$ cat src/rtl/fetch_unit_if.sv
// Fetch unit signal bundle: redirect input, instruction-memory bus and the
// decode-side instruction handshake. The master modport is the fetch unit.
interface fetch_unit_if #(
  parameter int ADDR_WIDTH = 32
);
  logic                  i_Redirect;
  logic [ADDR_WIDTH-1:0] i_RedirectAddress;
  logic                  o_MemReq;
  logic [ADDR_WIDTH-1:0] o_MemAddr;
  logic                  i_MemGrant;
  logic                  i_MemRespValid;
  logic [ADDR_WIDTH-1:0] i_MemRespData;
  logic                  i_MemRespError;
  logic                  o_InstrValid;
  logic [ADDR_WIDTH-1:0] o_InstrWord;
  logic [ADDR_WIDTH-1:0] o_InstrAddress;
  logic [1:0]            o_InstrFault;
  logic                  i_InstrReady;
  logic                  o_Halted;

  modport master (
    input  i_Redirect, i_RedirectAddress, i_MemGrant, i_MemRespValid,
           i_MemRespData, i_MemRespError, i_InstrReady,
    output o_MemReq, o_MemAddr, o_InstrValid, o_InstrWord, o_InstrAddress,
           o_InstrFault, o_Halted
  );

  modport slave (
    output i_Redirect, i_RedirectAddress, i_MemGrant, i_MemRespValid,
           i_MemRespData, i_MemRespError, i_InstrReady,
    input  o_MemReq, o_MemAddr, o_InstrValid, o_InstrWord, o_InstrAddress,
           o_InstrFault, o_Halted
  );
endinterface

$ cat src/rtl/fetch_unit.sv
// Instruction-fetch front end: pipelined word requests, in-order responses
// buffered in a prefetch FIFO, redirect flush with response discard, and
// misaligned / bus-error fault reporting.
//
// state | meaning
// FETCH | issuing requests while request credit is available
// HALT  | fetch stopped after a fault; FIFO drains; left only by redirect/reset
module fetch_unit #(
  parameter int                    ADDR_WIDTH   = 32,
  parameter int                    DEPTH        = 4,
  parameter logic [ADDR_WIDTH-1:0] RESET_VECTOR = '0
) (
  input logic          i_Clock,
  input logic          i_Reset,
  fetch_unit_if.master bus
);

  localparam int PTR_W  = $clog2(DEPTH);
  localparam int CNT_W  = PTR_W + 1;
  // Discards can pile up over back-to-back redirects, so give headroom.
  localparam int DISC_W = CNT_W + 4;
  localparam logic [ADDR_WIDTH-1:0] STEP = ADDR_WIDTH'(4);
  localparam logic [1:0] FAULT_NONE = 2'b00;
  localparam logic [1:0] FAULT_MISALIGN = 2'b01;
  localparam logic [1:0] FAULT_BUS = 2'b10;

  typedef enum logic {FETCH, HALT} state_t;

  state_t                state, state_next;
  logic [CNT_W-1:0]      fifo_count, outstanding, out_after;
  logic [DISC_W-1:0]     discard;
  logic [PTR_W-1:0]      rd_ptr, wr_ptr;
  logic [ADDR_WIDTH-1:0] pc, resp_addr;
  logic [CNT_W:0]        in_flight;
  logic                  redirect, misaligned, credit_ok, grant;
  logic                  resp_drop, resp_take, bus_err, enq, deq, collapse, head_valid;

  logic [ADDR_WIDTH-1:0] word_mem  [DEPTH];
  logic [ADDR_WIDTH-1:0] addr_mem  [DEPTH];
  logic [1:0]            fault_mem [DEPTH];

  assign redirect   = bus.i_Redirect;
  assign misaligned = redirect && (bus.i_RedirectAddress[1:0] != 2'b00);
  assign in_flight  = {1'b0, fifo_count} + {1'b0, outstanding};
  assign credit_ok  = in_flight < (CNT_W+1)'(DEPTH);
  assign grant      = bus.o_MemReq && bus.i_MemGrant;
  assign resp_drop  = bus.i_MemRespValid && (discard != '0);
  assign resp_take  = bus.i_MemRespValid && (discard == '0);
  assign bus_err    = resp_take && bus.i_MemRespError && !redirect;
  assign enq        = resp_take && !redirect;
  assign head_valid = fifo_count != '0;
  assign deq        = head_valid && bus.i_InstrReady && !redirect;
  // Both a redirect and a bus error turn every still-outstanding request into a discard.
  assign collapse   = redirect || bus_err;
  assign out_after  = outstanding + CNT_W'(grant) - CNT_W'(resp_take);

  // Request gated by i_Reset so nothing is requested while reset is held.
  assign bus.o_MemReq       = i_Reset && (state == FETCH) && !redirect && credit_ok;
  assign bus.o_MemAddr      = pc;
  assign bus.o_Halted       = (state == HALT);
  assign bus.o_InstrValid   = head_valid;
  assign bus.o_InstrWord    = head_valid ? word_mem[rd_ptr]  : '0;
  assign bus.o_InstrAddress = head_valid ? addr_mem[rd_ptr]  : '0;
  assign bus.o_InstrFault   = head_valid ? fault_mem[rd_ptr] : FAULT_NONE;

  // State register.
  always_ff @(posedge i_Clock or negedge i_Reset) begin
    if (!i_Reset) state <= FETCH;
    else          state <= state_next;
  end

  // Next state: redirect wins over a same-cycle bus error.
  always_comb begin
    state_next = state;
    if (redirect)     state_next = misaligned ? HALT : FETCH;
    else if (bus_err) state_next = HALT;
  end

  // Counters, fetch/response address and FIFO pointers.
  always_ff @(posedge i_Clock or negedge i_Reset) begin
    if (!i_Reset) begin
      outstanding <= '0;
      discard     <= '0;
      pc          <= RESET_VECTOR;
      resp_addr   <= RESET_VECTOR;
      rd_ptr      <= '0;
      wr_ptr      <= '0;
      fifo_count  <= '0;
    end else begin
      discard     <= discard - DISC_W'(resp_drop) + (collapse ? DISC_W'(out_after) : '0);
      outstanding <= collapse ? '0 : out_after;
      if (redirect) begin
        pc         <= bus.i_RedirectAddress;
        resp_addr  <= bus.i_RedirectAddress;
        rd_ptr     <= '0;
        wr_ptr     <= misaligned ? PTR_W'(1) : '0;
        fifo_count <= misaligned ? CNT_W'(1) : '0;
      end else begin
        if (grant)     pc        <= pc + STEP;
        if (resp_take) resp_addr <= resp_addr + STEP;
        if (enq)       wr_ptr    <= wr_ptr + PTR_W'(1);
        if (deq)       rd_ptr    <= rd_ptr + PTR_W'(1);
        fifo_count <= fifo_count + CNT_W'(enq) - CNT_W'(deq);
      end
    end
  end

  // FIFO storage; a misaligned redirect plants its fault entry in slot 0.
  always_ff @(posedge i_Clock) begin
    if (misaligned) begin
      word_mem[0]  <= '0;
      addr_mem[0]  <= bus.i_RedirectAddress;
      fault_mem[0] <= FAULT_MISALIGN;
    end else if (enq) begin
      word_mem[wr_ptr]  <= bus.i_MemRespError ? '0 : bus.i_MemRespData;
      addr_mem[wr_ptr]  <= resp_addr;
      fault_mem[wr_ptr] <= bus.i_MemRespError ? FAULT_BUS : FAULT_NONE;
    end
  end

endmodule
$ cat src/flat_wrapper.sv
// flat-port wrapper written by rule: the top's interface ports become plain ports
module fetch_unit_flat 
#(
  parameter int                    ADDR_WIDTH   = 32,
  parameter int                    DEPTH        = 4,
  parameter logic [ADDR_WIDTH-1:0] RESET_VECTOR = '0
)
  (i_Clock, i_Reset, bus_i_Redirect, bus_i_RedirectAddress, bus_i_MemGrant, bus_i_MemRespValid, bus_i_MemRespData, bus_i_MemRespError, bus_i_InstrReady, bus_o_MemReq, bus_o_MemAddr, bus_o_InstrValid, bus_o_InstrWord, bus_o_InstrAddress, bus_o_InstrFault, bus_o_Halted);
  fetch_unit_if #(.ADDR_WIDTH(ADDR_WIDTH)) bus_i ();
  input logic i_Clock;
  input logic i_Reset;
  input wire logic [$bits(bus_i.i_Redirect)-1:0] bus_i_Redirect;
  input wire logic [$bits(bus_i.i_RedirectAddress)-1:0] bus_i_RedirectAddress;
  input wire logic [$bits(bus_i.i_MemGrant)-1:0] bus_i_MemGrant;
  input wire logic [$bits(bus_i.i_MemRespValid)-1:0] bus_i_MemRespValid;
  input wire logic [$bits(bus_i.i_MemRespData)-1:0] bus_i_MemRespData;
  input wire logic [$bits(bus_i.i_MemRespError)-1:0] bus_i_MemRespError;
  input wire logic [$bits(bus_i.i_InstrReady)-1:0] bus_i_InstrReady;
  output wire logic [$bits(bus_i.o_MemReq)-1:0] bus_o_MemReq;
  output wire logic [$bits(bus_i.o_MemAddr)-1:0] bus_o_MemAddr;
  output wire logic [$bits(bus_i.o_InstrValid)-1:0] bus_o_InstrValid;
  output wire logic [$bits(bus_i.o_InstrWord)-1:0] bus_o_InstrWord;
  output wire logic [$bits(bus_i.o_InstrAddress)-1:0] bus_o_InstrAddress;
  output wire logic [$bits(bus_i.o_InstrFault)-1:0] bus_o_InstrFault;
  output wire logic [$bits(bus_i.o_Halted)-1:0] bus_o_Halted;
  assign bus_i.i_Redirect = bus_i_Redirect;
  assign bus_i.i_RedirectAddress = bus_i_RedirectAddress;
  assign bus_i.i_MemGrant = bus_i_MemGrant;
  assign bus_i.i_MemRespValid = bus_i_MemRespValid;
  assign bus_i.i_MemRespData = bus_i_MemRespData;
  assign bus_i.i_MemRespError = bus_i_MemRespError;
  assign bus_i.i_InstrReady = bus_i_InstrReady;
  assign bus_o_MemReq = bus_i.o_MemReq;
  assign bus_o_MemAddr = bus_i.o_MemAddr;
  assign bus_o_InstrValid = bus_i.o_InstrValid;
  assign bus_o_InstrWord = bus_i.o_InstrWord;
  assign bus_o_InstrAddress = bus_i.o_InstrAddress;
  assign bus_o_InstrFault = bus_i.o_InstrFault;
  assign bus_o_Halted = bus_i.o_Halted;
  fetch_unit #(.ADDR_WIDTH(ADDR_WIDTH), .DEPTH(DEPTH), .RESET_VECTOR(RESET_VECTOR)) u_core (.i_Clock(i_Clock), .i_Reset(i_Reset), .bus(bus_i));
endmodule
$ cat config.mk
export PLATFORM = asap7
export DESIGN_NAME = fetch_unit_flat
export DESIGN_NICKNAME = d
export VERILOG_FILES = /design/src/rtl/fetch_unit_if.sv /design/src/rtl/fetch_unit.sv /design/src/flat_wrapper.sv
export SDC_FILE = /design/constraint.sdc
export NUM_CORES = 1
export LEC_CHECK = 0
export BUFFER_PORTS_ARGS = -buffer_cell BUFx2_ASAP7_75t_R
export CORE_UTILIZATION = 25
export CORNER = BC
export DETAILED_ROUTE_END_ITERATION = 6
export PLACE_DENSITY = 0.45
export SETUP_SLACK_MARGIN = 50.0
export SLEW_MARGIN = 5
export SYNTH_ARGS = -nofsm -noshare
export SYNTH_HDL_FRONTEND = slang
export SYNTH_SLANG_ARGS = --single-unit
$ cat constraint.sdc
# times in ps, capacitances in fF
create_clock -name i_Clock -period 1020 [get_ports i_Clock]
set_clock_uncertainty 10 [all_clocks]
set_input_delay 102 -clock i_Clock [delete_from_list [all_inputs] [get_ports i_Clock]]
set_output_delay 102 -clock i_Clock [all_outputs]
set_load 1 [all_outputs]
==> results.tsv, run 1 <==
metric	value	unit
status	finished, final reports clean	
# setup viols final	0	
CTS tree	built	
cell row count	118	
Overflow after GRT	0	
share of layout cells above drive strength 1	32.2	%
reg2reg path depth	13	
placed cell areas	269	um^2
post-DR vias/cell	7.45	
compound-cell area share of the yosys netlist	25.0	%
Adder-Cell Fraction of Synth Area	0.370	%
crit path DAT	556	ps
setup repair bufs after CTS	0	
Synth cell types	37	
busiest grt layer	M2	
DR WL/cell	2.75	um
Filler Cell Count	4599	
Post-Place Setup Slack	445	ps
simple-gate share of the synthesized area	21.0	%
min cycle time layout	505	ps
final core area utilization	27.4	%
Fin Hold WS	27.0	ps
RSZ-0062 raised after global routing	no	
post-route cell area	279	um^2
CP endpoint	u_core.discard[5]$_DFF_PN0_	
DR iter-0 viols	354	
Fin. Hold Viols	0	
clk sinks	344	
VDD IR max	0.00153	V
All-Layer GR Usage	6.64	%
worst path required time	1071	ps
Worst-Skew Late Latency	73	ps
first-pass GRT wire length	9660	um
mapped cell area	256	um^2
Via Count	18000	
#FFs+latches synth	344	
largest family of logic cells by synthesized area	compound AO/OA/AOI/OAI gates	
Worst setup EP type	register	
post-synthesis xor/xnor area fraction	3.38	%
I/O Pins	172	
antenna fix cells	0	
power per cell area	5080	nW/um^2
GR Layer Usage M3	12.9	%
RR Endpoint	u_core.discard[5]$_DFF_PN0_	
Post-route DRC	0	
die extent in y	34.0	um
pin count of the biggest net entering global routing	74	
Die Area	1160	um^2
FF-to-FF Start	u_core.discard[3]$_DFF_PN0_	
CP Class	register to register	
Power, Total	1.42	mW
CP max FO	21	
Synth Area per Inst	0.129	um^2
CTS resizes	0	
first drt pass iteration count	4	
Hold Buf Count CTS	0	
port buffer count	171	
crit path from	u_core.discard[3]$_DFF_PN0_	
Post-Syn Instances	1985	
Finished Layout Cells	2410	
FF-to-FF setup slack	515	ps
worst setup margin	515	ps
period utilisation layout	49.5	%
Die W	34.0	um
synth warn	1	
Placer Congestion	0.559	
GR Util M2	17.1	%
vias in the first global route	16100	
final wirelength	6620	um
Placed Instances	2372	
LEAKAGE	175	nW
setup TNS	0	ps
max_slew headroom	23.3	%
Final HPWL DP	4300	um
Reg clk slew, reported paths	15	ps
ANT nets after route	0	
Seq/Total Area, Yosys	41.9	%
Core ar.	1020	um^2
Max Slew Vio Count	0	
Tightest Pin Transition	245	ps
Root Buffer	BUFx8	
Initial Util	25.2	%
clock buffer count from CTS	21	
Peak Freq	1.98	GHz
M4 Use GR	1.37	%
Worst Hold Class	input pin to async pin	
Max Cap Viol	0	
Area growth syn-to-layout	8.79	%
CTS Buffer Depth	3	
CP Launch Type	register	
Nets	2174	
H-tree Lvls	1	
==> how the worst min path moves through the flow <==
| stage | startpoint | endpoint | slack (ps) |
|---|---|---|---|
| finish | i_Reset | u_core.discard[3]$_DFF_PN0_ | 27 |
| global route | i_Reset | u_core.discard[3]$_DFF_PN0_ | 26 |
| CTS | i_Reset | u_core.discard[3]$_DFF_PN0_ | 27 |
| detailed placement | u_core.fault_mem[1][0]$_DFFE_PP_ | u_core.fault_mem[1][0]$_DFFE_PP_ | 27 |
| global placement | u_core.fault_mem[3][0]$_DFFE_PP_ | u_core.fault_mem[3][0]$_DFFE_PP_ | 27 |
| floorplan | u_core.fault_mem[0][0]$_DFFE_PP_ | u_core.fault_mem[0][0]$_DFFE_PP_ | 25 |
==> cell type report <==
| cell class | instances | area, um^2 | area share (%) |
|---|---|---|---|
| clock buffer | 32 | 8.65 | 3.10 |
| clock inverter | 6 | 0.656 | 0.235 |
| inverter | 194 | 8.50 | 3.05 |
| multi-input combinational | 1269 | 128 | 45.7 |
| sequential | 344 | 107 | 38.5 |
| tap | 296 | 8.63 | 3.10 |
| tie | 80 | 3.50 | 1.26 |
| timing repair buffer | 189 | 14.0 | 5.04 |
==> cell usage after synthesis, drive strengths merged <==
| library cell | n | share of area, % |
|---|---|---|
| BUF | 177 | 5.1 |
| DFFASRHQN | 80 | 12 |
| OR3 | 34 | 1.2 |
| FA | 4 | 0.32 |
| AOI21 | 64 | 2.9 |
| OR5 | 11 | 0.50 |
| AND2 | 65 | 2.2 |
| NAND2 | 246 | 8.4 |
| AO32 | 10 | 0.46 |
| DFFHQN | 264 | 30 |
| AO31 | 2 | 0.18 |
| XOR2 | 20 | 1.3 |
| OAI21 | 20 | 0.91 |
| OR2 | 22 | 0.75 |
| AO221 | 6 | 0.34 |
| TIEHI | 1 | 0.017 |
| XNOR2 | 34 | 2.1 |
| AOI22 | 1 | 0.057 |
| OA21 | 136 | 5.4 |
| AOI211 | 1 | 0.068 |
| OA31 | 1 | 0.085 |
| AO21 | 196 | 6.7 |
| NAND3 | 4 | 0.25 |
| AND4 | 6 | 0.24 |
| AO211 | 1 | 0.091 |
| OA211 | 165 | 7.5 |
| INV | 194 | 3.3 |
| OR4 | 19 | 0.76 |
| AND3 | 115 | 3.9 |
| AO22 | 3 | 0.15 |
| AND5 | 1 | 0.046 |
| NOR2 | 80 | 2.7 |
| AOI221 | 1 | 0.080 |
| MAJ | 1 | 0.051 |
==> worst max-delay path, stage by stage, from the launching register on <==
cell,delay [ps]
DFFASRHQNx1,71
AND4x1,39
NAND2x1,67
XOR2x2,49
NAND2x1,10
FAx1,54
AOI21x1,23
OR2x2,23
FAx1,27
INVx1,23
FAx1,32
AND4x1,27
AO21x1,13
XNOR2x2,21
==> state kept, by name, summed over array words and instances (netlist names) <==
register              cells
u_core.resp_addr         31
u_core.fifo_count         3
u_core.bus.o_MemAddr     31
u_core.discard            7
u_core.outstanding        3
u_core.fault_mem          8
u_core.word_mem         128
u_core.rd_ptr             2
u_core.bus.o_Halted       1
u_core.wr_ptr             2
u_core.addr_mem         128
==> placed cells by master, fill, tap and decap left out, drive strengths merged, types with 4 or more instances in the layout <==
cell type  count
DFFHQN       264
NAND2        246
BUF          221
INV          200
AO21         196
OA211        165
OA21         136
AND3         115
NOR2          80
DFFASRHQN     80
TIEHI         80
AND2          65
AOI21         64
XNOR2         34
OR3           34
OR2           22
XOR2          20
OAI21         20
OR4           19
OR5           11
AO32          10
AO221          6
AND4           6
FA             4
NAND3          4
==> power breakdown <==
part / switching, mW / internal, mW / total (mW)
clock: 0.200 / 0.243 / 0.443
combinational: 0.184 / 0.209 / 0.394
sequential: 0.0402 / 0.539 / 0.580
total: 0.424 / 0.992 / 1.42
==> layer usage <==
metal  up-vias  wire length, um
M1        6791                -
M7           -                0
M5           0              159
M4         118              487
M6           0                0
M2       10200             2940
M3         892             3030
==> cells by family (layout without fill, tap and decap cells) <==
| logic type | after synthesis | in the layout |
|---|---|---|
| buffers and inverters | 371 | 421 |
| and+or+nand+nor | 603 | 603 |
| other | 1 | 80 |
| adders and majority gates | 5 | 5 |
| DFF | 344 | 344 |
| xor gates and xnor gates | 54 | 54 |
| AOI/OAI and AO/OA | 607 | 607 |
Power figures use the tool's default switching activity.
==> run 2: changes to the inputs <==
==> constraint.sdc (replaced) <==
# times in ps, capacitances in fF
create_clock -name i_Clock -period 475 [get_ports i_Clock]
set_clock_uncertainty 10 [all_clocks]
set_input_delay 47.5 -clock i_Clock [delete_from_list [all_inputs] [get_ports i_Clock]]
set_output_delay 47.5 -clock i_Clock [all_outputs]
set_load 1 [all_outputs]
==> results.tsv, run 2 (synthesis gave the netlist of run 1 again) <==
metric	value	unit
Area growth syn-to-layout	13.8	%
H-tree Lvls	1	
Filler Cell Count	4625	
setup TNS	0	ps
first drt pass iteration count	4	
DR WL/cell	2.66	um
CTS tree	built	
Fin. Hold Viols	0	
power per cell area	10600	nW/um^2
pin count of the biggest net entering global routing	98	
CTS resizes	0	
worst path required time	529	ps
Final HPWL DP	4330	um
Nets	2332	
I/O Pins	172	
antenna fix cells	0	
CP delay by family, top	simple AND/OR/NAND/NOR gates	
clock buffer count from CTS	23	
Overflow after GRT	0	
M3 WL post-DR	3180	um
max_slew headroom	17.0	%
vias in the first global route	17100	
CP Launch Type	register	
Die Area	1160	um^2
port buffer count	171	
Core ar.	1020	um^2
ANT nets after route	0	
Sw Pwr	0.935	mW
crit path from	u_core.discard[4]$_DFF_PN0_	
cell mode on critical path	FAx1	
VDD IR max	0.00434	V
LEAKAGE	185	nW
CP Cell Sequence	AND4x1, NAND2x1, XOR2x2, NAND2x1, FAx1, BUFx3, AOI21x1, OR2x2, FAx1, INVx1, FAx1, OR3x1, INVx1, AO21x1, XNOR2x2	
CP max stage delay	56	ps
combinational fraction of design power	28.5	%
Max Cap Viol	0	
clock network fraction of total power	31.6	%
period utilisation layout	85.5	%
biggest regs	u_core.addr_mem: 128 flops, u_core.word_mem: 128 flops	
CP Class	register to register	
CTS Buffer Depth	3	
clk sinks	344	
Worst setup EP type	register	
Via Count	18500	
FF-to-FF Start	u_core.discard[4]$_DFF_PN0_	
commonest cells after routing, fill and taps aside	BUFx2, DFFHQNx1, NAND2x1	
first-pass GRT wire length	10100	um
All-Layer GR Usage	6.95	%
Tightest Pin Transition	266	ps
Reg clk slew, reported paths	16	ps
Max Slew Vio Count	0	
Peak Freq	2.46	GHz
Placer Congestion	0.534	
RSZ-0062 raised after global routing	no	
share of layout cells above drive strength 1	36.9	%
most common cell after layout, fill and taps aside	BUFx2	
CP max FO	6	
switching portion of total power	30.2	%
placed cell areas	272	um^2
Pint	2.16	mW
Worst Hold Class	input pin to register	
routed length on M2	3040	um
hold path startpoint	bus_i_RedirectAddress[1]	
crit path DAT	460	ps
Root Buffer	BUFx8	
final wirelength	6830	um
# setup viols final	0	
Post-route DRC	0	
status	finished, final reports clean	
Initial Util	25.2	%
Die W	34.0	um
DR iter-0 viols	424	
wire length on M4	479	um
post-DR vias/cell	7.19	
min cycle time layout	406	ps
Flop pwr share	39.9	%
cell row count	118	
Worst-Skew Late Latency	76	ps
Bufs and invs on worst path	3	
Power, Total	3.09	mW
post-route cell area	291	um^2
slowest stage cell, crit path	DFFASRHQNx1	
die extent in y	34.0	um
run 2: cell count changes in the layout (fill, tap and decap cells not counted), moves of 2 or more:
cell and change:
BUFx3 +11, BUFx4f +2, INVx3 +2, BUFx6f +11
BUFx16f +2, BUFx2 +136, BUFx8 -2
run 2: timing repair:
action,in CTS,in global routing
hold buffers,133,1
setup endpoints to repair,0,1
hold endpoints to repair,305,1
setup buffers,0,1
run 2: through the flow:
stage / hold slack [ps] / util [%] / cells / setup WS (ps)
CTS: 0.0423 / 28.6 / 2568 / 60.6
detailed placement: 26.8 / 26.7 / 2393 / 60.8
floorplan: 20.6 / - / 2064 / 51.7
global route: 0.103 / 28.6 / 2570 / 55.6
finish: 1.66 / 28.6 / 2570 / 69.1
global placement: 26.7 / 26.7 / 2393 / 60.0
run 2: layout make-up:
cell class	count	area [um^2]	share of cell area, %
inverter	194	8.50	2.92
clock buffer	35	8.88	3.05
clock inverter	7	0.802	0.275
timing repair buffer	345	26.4	9.05
sequential	344	107	36.8
multi-input combinational	1269	128	43.7
tie	80	3.50	1.20
tap	296	8.63	2.96
run 2: layer usage:
metal  global-route usage [%]  up-vias  share of wire (%)
M4                       1.49      109                7.0
M2                       17.5    10400                 44
M1                          -     7109                  -
M5                      0.928        0                2.0
M3                       13.9      843                 46
M7                          0        -                  0
M6                          0        0                  0
run 2: power groups by stage:
| stage | clock, mW | sequential [mW] | combinational (mW) |
|---|---|---|---|
| 2_1_floorplan | 0 | 1.24 | 0.682 |
| 3_3_place_gp | 0 | 1.27 | 0.861 |
| 3_5_place_dp | 0 | 1.27 | 0.864 |
| 4_1_cts | 0.996 | 1.24 | 0.891 |
| 5_1_grt | 1.03 | 1.24 | 0.932 |
| 6_report | 0.978 | 1.23 | 0.882 |
run 2: path summary, 6_finish.rpt:
check | end | slack (ps) | cells past startpoint
min reg2reg | u_core.fault_mem[0][0]$_DFFE_PP_ | 27 | 1
max | u_core.discard[5]$_DFF_PN0_ | 69 | 15
min | u_core.resp_addr[1]$_DFFE_PN0P_ | 2 | 4
min in group asynchronous | u_core.outstanding[2]$_DFF_PN0_ | 2 | 4
max in group asynchronous | u_core.resp_addr[8]$_DFFE_PN0P_ | 402 | 4
max reg2reg | u_core.discard[5]$_DFF_PN0_ | 69 | 15
run 2: worst min-delay path: stages:
cell	delay, ps
BUFx2	12
BUFx2	13
AND2x2	13
AO21x1	12
==> run 3: changes to the inputs <==
--- a/config.mk
+++ b/config.mk
@@ -10,6 +10,7 @@
 export CORNER = BC
 export DETAILED_ROUTE_END_ITERATION = 6
 export PLACE_DENSITY = 0.45
+export REMOVE_ABC_BUFFERS = 1
 export SETUP_SLACK_MARGIN = 50.0
 export SLEW_MARGIN = 5
 export SYNTH_ARGS = -nofsm -noshare
==> constraint.sdc (replaced) <==
# times in ps, capacitances in fF
create_clock -name i_Clock -period 475 [get_ports i_Clock]
set_clock_uncertainty 10 [all_clocks]
set_input_delay 23.75 -clock i_Clock [delete_from_list [all_inputs] [get_ports i_Clock]]
set_output_delay 23.75 -clock i_Clock [all_outputs]
set_load 1 [all_outputs]
==> results.tsv, run 3 (synthesis gave the netlist of run 1 again) <==
metric	value	unit
failing checks	negative hold slack	
All-Layer GR Usage	7.14	%
Storage cell area	107	um^2
multi-input logic area	128	um^2
Initial Util	25.2	%
clock buffer count from CTS	21	
Worst Hold Class	input pin to register	
antenna fix cells	0	
# setup viols final	0	
H-tree Lvls	1	
biggest regs	u_core.addr_mem: 128 flops, u_core.word_mem: 128 flops	
CTS tree	built	
Die W	34.0	um
power per cell area	9950	nW/um^2
slowest stage cell, crit path	DFFASRHQNx1	
CP Launch Type	register	
pin count of the biggest net entering global routing	69	
CTS Buffer Depth	3	
reg2reg path depth	15	
VDD IR max	0.00454	V
DR iter-0 viols	427	
FF-to-FF Start	u_core.discard[4]$_DFF_PN0_	
Post-Place Setup Slack	55.1	ps
CP max FO	6	
Placer Congestion	0.516	
Area growth syn-to-layout	19.6	%
worst path required time	529	ps
Via Count	19300	
setup TNS	0	ps
Tightest Pin Transition	213	ps
cell mode on critical path	FAx1	
post-DR vias/cell	6.92	
Max Slew Vio Count	0	
max_slew headroom	33.4	%
die extent in y	34.0	um
status	finished, violations left	
final wirelength	7020	um
Worst setup EP type	register	
ANT nets after route	0	
Overflow after GRT	0	
period utilisation layout	85.7	%
Nets	2554	
Fin. Hold Viols	1	
Root Buffer	BUFx8	
first drt pass iteration count	4	
Worst-Skew Late Latency	76	ps
CP Cell Sequence	AND4x1, NAND2x1, XOR2x2, NAND2x1, FAx1, BUFx3, AOI21x1, OR2x2, FAx1, INVx1, FAx1, OR3x1, INVx1, AO21x1, XNOR2x2	
CP max stage delay	57	ps
port buffer count	171	
Max Cap Viol	0	
share of layout cells above drive strength 1	42.4	%
DR WL/cell	2.52	um
crit path DAT	461	ps
Die Area	1160	um^2
Final HPWL DP	4250	um
clk sinks	344	
I/O Pins	172	
first-pass GRT wire length	10400	um
most common cell after layout, fill and taps aside	BUFx2	
cell row count	118	
Peak Freq	2.46	GHz
RSZ-0062 raised after global routing	no	
Post-route DRC	0	
commonest cells after routing, fill and taps aside	BUFx2, DFFHQNx1, NAND2x1	
Core ar.	1020	um^2
worst setup margin	67.8	ps
Power, Total	3.05	mW
vias in the first global route	18000	
CP Class	register to register	
hold path startpoint	bus_i_RedirectAddress[23]	
Filler Cell Count	4818	
LEAKAGE	195	nW
WHS Path Cells	6	
Reg clk slew, reported paths	21	ps
crit path from	u_core.discard[4]$_DFF_PN0_	
min cycle time layout	407	ps
Fin Hold WS	-0.0954	ps
run 3: cell count changes in the layout (fill, tap and decap cells not counted), sizes merged:
cell and change:
BUF +219, INV +1
run 3: worst paths after layout:
path	endpoint	slack, ps
max	u_core.discard[5]$_DFF_PN0_	68
min	u_core.resp_addr[23]$_DFFE_PN0P_	-0.1
max reg2reg	u_core.discard[5]$_DFF_PN0_	68
min reg2reg	u_core.fault_mem[0][0]$_DFFE_PP_	27
max in group asynchronous	u_core.bus.o_MemAddr[15]$_DFFE_PN0P_	355
min in group asynchronous	u_core.resp_addr[13]$_DFFE_PN0P_	8
run 3: area by class of cell:
| type | count | share of cell area [%] |
|---|---|---|
| timing repair buffer | 569 | 13.9 |
| inverter | 194 | 2.77 |
| tie | 80 | 1.14 |
| clock buffer | 30 | 2.63 |
| clock inverter | 8 | 0.200 |
| multi-input combinational | 1269 | 41.6 |
| tap | 296 | 2.82 |
| sequential | 344 | 35.0 |
run 3: per-layer routing:
layer,global-route usage (%),vias up,wire (um)
M1,-,7550,-
M5,0.897,0,129
M2,16.8,10900,2920
M6,0,0,0
M3,15.5,734,3590
M4,1.23,111,382
M7,0,-,0
run 3: stage by stage:
stage / util [%] / instances / instance area [um^2]
after detailed placement: 26.6 / 2387 / 271
after global placement: 26.6 / 2387 / 271
after floorplan: - / 1887 / 247
final: 30.1 / 2790 / 307
after global routing: 30.1 / 2790 / 307
after CTS: 30.1 / 2789 / 306
run 3: critical path: cells and delay by family (launching register included):
kind	cells	cell delay (ps)
AOI/OAI and AO/OA	2	29
DFF	1	57
and+or+nand+nor	5	115
buffers and inverters	3	49
adders and majority gates	3	81
xor gates and xnor gates	2	51
run 3: power by group:
group	switching (mW)	total [mW]	leakage [nW]	internal [mW]
combinational	0.419	0.908	137	0.489
sequential	0.0752	1.23	49.3	1.16
clock	0.424	0.908	8.38	0.484
run 3: repair_timing:
item,in CTS,in global routing
setup buffers,0,1
endpoints found under the hold margin,318,0
hold buffers,364,0
resized for setup,0,2
endpoints found under the setup margin,0,9
